$ cat src/rtl/ym_phase_sched.sv
// Two-phase clock scheduler: divides MCLK into slot periods of L cycles,
// emits non-overlapping c1/c2 enables, and tracks slot/frame position.
module ym_phase_sched #(
  parameter int SLOTS = 24
) (
  input  logic       MCLK,
  input  logic       reset,
  input  logic       en,
  input  logic [1:0] div_sel,
  input  logic       sync,
  output logic       c1,
  output logic       c2,
  output logic [4:0] slot,
  output logic       frame,
  output logic       running,
  output logic [1:0] div_cur
);

  localparam logic [0:0] ST_IDLE = 1'b0;
  localparam logic [0:0] ST_RUN  = 1'b1;
  localparam logic [4:0] SLOT_LAST = 5'(SLOTS - 1);

  logic [0:0] state_r, state_s;
  logic [3:0] pcnt_r, pcnt_s;
  logic [4:0] slot_r, slot_s;
  logic [1:0] div_r, div_s;
  logic       sync_flag_r, sync_flag_s;
  logic       c1_r, c2_r, frame_r;
  logic       c1_s, c2_s, frame_s;
  logic [3:0] len_cur_s, len_nxt_s, half_nxt_s;
  logic       wrap_s, run_nxt_s;
  logic [4:0] slot_inc_s;

  function automatic logic [3:0] period_len(input logic [1:0] d);
    case (d)
      2'd1:    period_len = 4'd6;
      2'd2:    period_len = 4'd4;
      default: period_len = 4'd12;
    endcase
  endfunction

  // Period length, wrap detection and slot increment for the current cycle
  always_comb begin
    len_cur_s  = period_len(div_r);
    wrap_s     = (state_r == ST_RUN) && (pcnt_r == (len_cur_s - 4'd1));
    slot_inc_s = (slot_r == SLOT_LAST) ? 5'd0 : (slot_r + 5'd1);
  end

  // Next-state logic: en, div_sel and a pending sync act only at IDLE or the wrap edge
  always_comb begin
    state_s     = state_r;
    pcnt_s      = pcnt_r;
    slot_s      = slot_r;
    div_s       = div_r;
    sync_flag_s = sync_flag_r;
    case (state_r)
      ST_IDLE: begin
        sync_flag_s = sync_flag_r | sync;
        if (en) begin
          state_s = ST_RUN;
          pcnt_s  = 4'd0;
          div_s   = div_sel;
        end else begin
          state_s = ST_IDLE;
          pcnt_s  = 4'd0;
        end
      end
      ST_RUN: begin
        if (wrap_s) begin
          // A sync arriving on the wrap edge itself still realigns this wrap
          slot_s      = (sync_flag_r | sync) ? 5'd0 : slot_inc_s;
          sync_flag_s = 1'b0;
          div_s       = div_sel;
          pcnt_s      = 4'd0;
          state_s     = en ? ST_RUN : ST_IDLE;
        end else begin
          pcnt_s      = pcnt_r + 4'd1;
          sync_flag_s = sync_flag_r | sync;
        end
      end
      default: begin
        state_s = ST_IDLE;
        pcnt_s  = 4'd0;
      end
    endcase
  end

  // Output decode from next-cycle values so registered outputs match the pcnt register
  always_comb begin
    run_nxt_s  = (state_s == ST_RUN);
    len_nxt_s  = period_len(div_s);
    half_nxt_s = len_nxt_s >> 1;
    c1_s       = run_nxt_s && ((pcnt_s + 4'd2) <= half_nxt_s);
    c2_s       = run_nxt_s && (pcnt_s >= half_nxt_s) && ((pcnt_s + 4'd2) <= len_nxt_s);
    frame_s    = run_nxt_s && (pcnt_s == (len_nxt_s - 4'd1)) && (slot_s == SLOT_LAST);
  end

  // State and output registers with asynchronous clear
  always_ff @(posedge MCLK or negedge reset) begin
    if (!reset) begin
      state_r     <= ST_IDLE;
      pcnt_r      <= 4'd0;
      slot_r      <= 5'd0;
      div_r       <= 2'd0;
      sync_flag_r <= 1'b0;
      c1_r        <= 1'b0;
      c2_r        <= 1'b0;
      frame_r     <= 1'b0;
    end else begin
      state_r     <= state_s;
      pcnt_r      <= pcnt_s;
      slot_r      <= slot_s;
      div_r       <= div_s;
      sync_flag_r <= sync_flag_s;
      c1_r        <= c1_s;
      c2_r        <= c2_s;
      frame_r     <= frame_s;
    end
  end

  assign c1      = c1_r;
  assign c2      = c2_r;
  assign slot    = slot_r;
  assign frame   = frame_r;
  assign running = (state_r == ST_RUN);
  assign div_cur = div_r;

endmodule

$ cat config.mk
export PLATFORM = ihp-sg13g2
export DESIGN_NAME = ym_phase_sched
export DESIGN_NICKNAME = d
export VERILOG_FILES = /design/src/rtl/ym_phase_sched.sv
export SDC_FILE = /design/constraint.sdc
export NUM_CORES = 1
export LEC_CHECK = 0
export ABC_AREA = 1
export BUFFER_PORTS_ARGS = -buffer_cell sg13g2_buf_2
export CAP_MARGIN = 15
export CORE_AREA = 22 22 85 88
export CTS_CLUSTER_DIAMETER = 150
export CTS_CLUSTER_SIZE = 7
export DETAILED_ROUTE_END_ITERATION = 16
export DIE_AREA = 0 0 107 110
export PLACE_DENSITY = 0.67
export SLEW_MARGIN = 20
export SYNTH_ARGS = -nofsm -noshare
export SYNTH_HDL_FRONTEND = slang
export SYNTH_SLANG_ARGS = --single-unit
$ cat constraint.sdc
create_clock -name MCLK -period 1.7 [get_ports MCLK]
set_input_delay 0.255 -clock MCLK [delete_from_list [all_inputs] [get_ports MCLK]]
set_output_delay 0.255 -clock MCLK [all_outputs]
set_load 0.005 [all_outputs]
==> impl_metrics.toml, run 1 <==
[run_status]
status = "finished clean"

[setup_path]
critical_path.max_fanout = 6
crit_path_start_kind = "register"
required_ns = 1.77
critical-path-top-cell-by-count = "nand2_2"
crit_slowest_cell = "dfrbpq_1"
critical_path.top_delay_family = "simple AND/OR/NAND/NOR gates"
critical_path.cell_chain = "inv_4, nor2_2, nor2_2, o21ai_1, nand3_1, buf_4, nand2_2, nand2b_1, nand2_2, nand2_2, nand2_2, nand2_2, nand2_2, nand2_1, nand2_2, nor2b_2"
cp-startpoint = "div_cur[0]$_DFF_PN0_"
rr_worst_depth = 16
critPathMaxStageDelay_ns = 0.25
arrival_ns = 1.51
end_kind = "register"
crit_type = "reg2reg"
cp.depth = 16
r2r_start = "div_cur[0]$_DFF_PN0_"
critPathBufInv = 2

[die]
taps = 0
die_w_um = 107
initial_core_util = 0.437
die_h_um = 110
num_rows = 17
num_io_pins = 17
die_area_mm2 = 0.0118
core_area_mm2 = 0.00404

[drt]
via_count = 834
drt-initial-drc-count = 46
drtPass1Iterations = 4
wl_um = 2940
final_antenna_net_count = 0
drc_errors = 0
wire_per_inst_um = 18.9
via_per_inst = 5.35

[sta]
rsz0062_at_grt = "no"
max_freq_mhz = 695
fin_crit_sh = 0.847
worstMarginPinSlew_ns = 0.220
setup-tns-final_ns = 0
hold_viol = 0
finClkSkew_ns = 0.00782
setup_viol = 0
drv_fanout = 0
relSlewSlack = 0.912
slew_viol_final = 0
post-route-min-period_ns = 1.44

[clock_tree]
cts_tree = "done"
post-cts-setup-buffers = 0
cts_buffers = 5
clock_latency_ns = 0.19
clock-sinks = 16
clk_pin_slew_ns = 0.05
htree_levels = 2
ctsResizeCount = 0
root_buffer = "buf_2"
ctsLongestPathBuffers = 2
postCtsHoldBufs = 0

[final_layout]
nFillCells = 258
drive_gt1_frac = 0.295
n_antenna_cell = 0
area_growth_pct = 12.0
nets = 164

[global_routing]
grt_pass1_wl_um = 4960
grt_usage = 0.0401
grt_antenna_before_repair = 0
grt_remaining_overflow = 0
grt_max_degree = 9
grt_pass1_vias = 848

[logic_synthesis]
synth.top_cells.by_count = "nand2_1, inv_1, dfrbpq_1, nor2_1, nand3_1"
syn_inst = 132
synth_top_area_frac = 0.444
synth.distinct_cells = 20
synth-seq-area-share = 0.444
post-synth-top-area-cell = "dfrbpq_1"
syn_nets = 138
ys.flop_type = "dfrbpq_1"
synth_area_mm2 = 0.00177
yosysMostFrequentCell = "nand2_1"
yosysWarnings = 1
synth.avg_cell_area_um2 = 13.4
ys_top_cells_by_area = "dfrbpq_1, nand2_1, nand2_2"
ys_ff_latch = 16

[worst_hold_path]
worstHoldPathCells = 3
hold_path_class = "in2reg"
hold_start = "div_sel[1]"

[flow_run]
cap_violations = 0

[placement]
dp_hpwl_um = 2450
port_buffers = 16
place.gp.congestion = 0.453
==> kinds of logic (layout without fill, tap and decap cells) <==
logic type,count (synthesis),after routing,share of synthesized area
and+or+nand+nor,74,74,0.370
xor gates and xnor gates,2,2,0.0164
DFF,16,16,0.444
buffers and inverters,23,47,0.0822
AOI/OAI and AO/OA,17,17,0.0874
==> per-layer routing <==
layer / routed length (µm) / share of wire / GRT usage / vias to the layer above
Metal2: 1730 / 0.59 / 0.103 / 347
Metal1: - / - / - / 475
Metal5: 0 / 0 / 0 / -
Metal3: 1180 / 0.40 / 0.0615 / 12
Metal4: 39 / 0.013 / 0 / 0
==> sequential cells by signal, summed over array words and instances (netlist names) <==
name	count
div_cur	2
slot	5
sync_flag_r	1
c1	1
pcnt_r	4
running	1
frame	1
c2	1
==> layout by cell type, fill, tap and decap left out, drive strengths merged <==
| master | count |
|---|---|
| nor2b | 3 |
| nand2b | 3 |
| nand3b | 1 |
| o21ai | 7 |
| nand3 | 12 |
| buf | 25 |
| a21oi | 10 |
| xor2 | 2 |
| nand2 | 30 |
| nor2 | 23 |
| dfrbpq | 16 |
| or2 | 1 |
| nor3 | 1 |
| inv | 22 |
==> layout make-up <==
class | count | area [µm²] | area share
Inverter | 22 | 131 | 0.0661
Sequential cell | 16 | 784 | 0.396
Clock buffer | 5 | 45.4 | 0.0229
Timing Repair Buffer | 20 | 181 | 0.0917
Multi-Input combinational cell | 93 | 836 | 0.423
==> worst paths after layout <==
kind                                         to  slack, ns
max                                c2$_DFF_PN0_       0.26
min                        div_cur[1]$_DFF_PN0_       0.28
max reg2reg                        c2$_DFF_PN0_       0.26
min reg2reg                   slot[1]$_DFF_PN0_       0.33
max in group asynchronous     slot[0]$_DFF_PN0_       1.12
min in group asynchronous  div_cur[1]$_DFF_PN0_       0.29
==> per-stage QoR <==
step           setup slack, ns  instance area, µm²  instances  hold slack [ns]   util
6_report                 0.260                1980        156            0.276  0.489
5_1_grt                 0.0547                1980        156            0.268  0.489
4_1_cts                  0.146                1960        155            0.274  0.486
3_5_place_dp             0.159                1920        150            0.321  0.475
3_3_place_gp             0.171                1920        150            0.320  0.475
2_1_floorplan            0.416                1770        132            0.309      -
==> worst reg2reg max path: cells and delay by family, from the launching register on <==
kind / cells / stage delay (ns)
AND/OR/NAND/NOR: 13 / 0.82
flip-flops: 1 / 0.25
buffers and inverters: 2 / 0.15
AO/OA/AOI/OAI: 1 / 0.11
Power of run 1 is not shown: default switching activity piles up to over one toggle a cycle in this logic, so the estimate is an artifact.
==> run 2, diff against run 1 <==
ABC_AREA = 0   (was 1)
PLACE_DENSITY = 0.73   (was 0.67)
clock period = 1.5 ns   (was 1.7 ns; I/O delays follow)
==> impl_metrics.toml, run 2 <==
[run_status]
status = "finished clean"

[final_layout]
multi_input_area_mm2 = 0.00107
final_common_cell = "buf_2"
fin_cells = 163
nets = 171
area_growth_pct = 8.70
largest_reg_flops = 5
nFillCells = 227
design_area_mm2 = 0.00218
final_cell_mix = "buf_2, o21ai_1, dfrbpq_1"
seqCellArea_um2 = 786
drive_gt1_frac = 0.196
n_antenna_cell = 0

[setup_path]
critical_path.max_fanout = 5
arrival_ns = 1.45
crit_type = "reg2reg"
crit_path_start_kind = "register"
end_kind = "register"
required_ns = 1.57

[logic_synthesis]
yosysWarnings = 1
synth_simple_gate_area_frac = 0.303
ys_ff_latch = 16
synth_compound_area_frac = 0.170
yosysMostFrequentCell = "o21ai_1"
synth-seq-area-share = 0.392
ys.flop_type = "dfrbpq_1"
synth.area.mux_share = 0.0390
synth.top_cells.by_count = "o21ai_1, dfrbpq_1, nand2_1"
syn_nets = 144
synth.avg_cell_area_um2 = 14.5
synth_area_mm2 = 0.00200
post-synth-top-area-cell = "dfrbpq_1"
syn_inst = 138
synth_top_area_frac = 0.392
ys_top_cells_by_area = "dfrbpq_1, o21ai_1, nand2_1"
synth_comb_area_leader = "simple AND/OR/NAND/NOR gates"
synth-xor-area-share = 0.0218
synth.distinct_cells = 31

[clock_tree]
clock_latency_ns = 0.19
root_buffer = "buf_2"
postCtsHoldBufs = 0
cts_buffers = 5
clock-sinks = 16
ctsLongestPathBuffers = 2
clk_pin_slew_ns = 0.05
post-cts-setup-buffers = 0
ctsResizeCount = 0
cts_tree = "done"
htree_levels = 2

[sta]
post-route-min-period_ns = 1.38
hold_viol = 0
finClkSkew_ns = 0.0107
setup_viol = 0
worstMarginPinSlew_ns = 0.263
max_freq_mhz = 723
setup-tns-final_ns = 0
rsz0062_at_grt = "no"
drv_fanout = 0
fin_crit_sh = 0.922
slew_viol_final = 0
relSlewSlack = 0.895

[drt]
wl_um = 3920
drt-initial-drc-count = 90
drtPass1Iterations = 4
wire_per_inst_um = 24.0
via_per_inst = 6.68
drc_errors = 0
via_count = 1089
final_antenna_net_count = 0

[die]
die_h_um = 110
taps = 0
core_area_mm2 = 0.00404
die_area_mm2 = 0.0118
initial_core_util = 0.495
die_w_um = 107
num_rows = 17
num_io_pins = 17

[global_routing]
grt_antenna_before_repair = 0
grt_pass1_vias = 1010
grt_remaining_overflow = 0
grt_max_degree = 9
grt_pass1_wl_um = 6240
grt_usage = 0.0485

[power]
power.density_mw_per_mm2 = 962
p_leak_nw = 127
ir_worst_vdd_mv = 5.56

[placement]
place_area_mm2 = 0.00212
dp_hpwl_um = 3130
port_buffers = 16
place.gp.congestion = 0.455
dp.cells = 158

[worst_hold_path]
hold_path_class = "in2reg"

[flow_run]
cap_violations = 0
[run 2: changes by cell type in the layout (fill, tap and decap cells not counted), moves of 6 or more]
cell and change:
o21ai_1 +13, nand2_2 -11, nand4_1 +6, buf_1 +7, nor2_2 -7, inv_1 -11, nand3_1 -7
[run 2: critical path: stages (launching register included)]
cell and delay [ns]:
dfrbpq_1 0.22, nand2b_2 0.16, nor3_2 0.18, a21o_1 0.20, nand2_1 0.17, o21ai_1 0.16
a21o_1 0.14, nor4_2 0.04
[run 2: report_power, final]
group,switching [W],internal [W]
combinational,0.000588,0.000430
sequential,0.000109,0.000807
clock,0.0000946,0.0000659
total,0.000791,0.00130
[run 2: path summary, 6_finish.rpt]
kind	startpoint	end	slack [ns]	depth (start not counted)
worst max-delay path	div_cur[1]$_DFF_PN0_	frame$_DFF_PN0_	0.12	7
worst min-delay path	div_sel[0]	div_cur[0]$_DFF_PN0_	0.22	3
worst max register to register	div_cur[1]$_DFF_PN0_	frame$_DFF_PN0_	0.12	7
worst min register to register	slot[3]$_DFF_PN0_	slot[3]$_DFF_PN0_	0.35	2
max in group asynchronous	reset	sync_flag_r$_DFF_PN0_	0.93	2
min in group asynchronous	reset	pcnt_r[2]$_DFF_PN0_	0.27	1
[run 2: stage by stage]
step,util,worst slack (ns),hold slack [ns],power [W]
floorplan,-,0.180,0.305,0.00169
global placement,0.525,0.180,0.324,0.00189
detailed placement,0.525,0.103,0.342,0.00192
CTS,0.536,0.0842,0.216,0.00208
global route,0.538,0.0348,0.223,0.00223
finish,0.538,0.118,0.222,0.00209
[run 2: cell type report]
| cell class | instances | area share |
|---|---|---|
| Sequential cell | 16 | 0.361 |
| Multi-Input combinational cell | 107 | 0.494 |
| Inverter | 9 | 0.0242 |
| Timing Repair Buffer | 26 | 0.100 |
| Clock buffer | 5 | 0.0209 |
[run 2: logic make-up (layout without fill, tap and decap cells)]
kind of cell | after synthesis | after routing
xor+xnor | 3 | 3
simple gates | 65 | 65
buf+inv | 15 | 40
flops | 16 | 16
compound gates | 35 | 35
mux | 4 | 4
[run 2: layer usage]
layer	track usage	wire length, µm	vias up
Metal1	-	-	546
Metal5	0	0	-
Metal3	0.0697	1580	55
Metal4	0.00163	266	0
Metal2	0.129	2070	488
(Power assumes the default switching activity.)
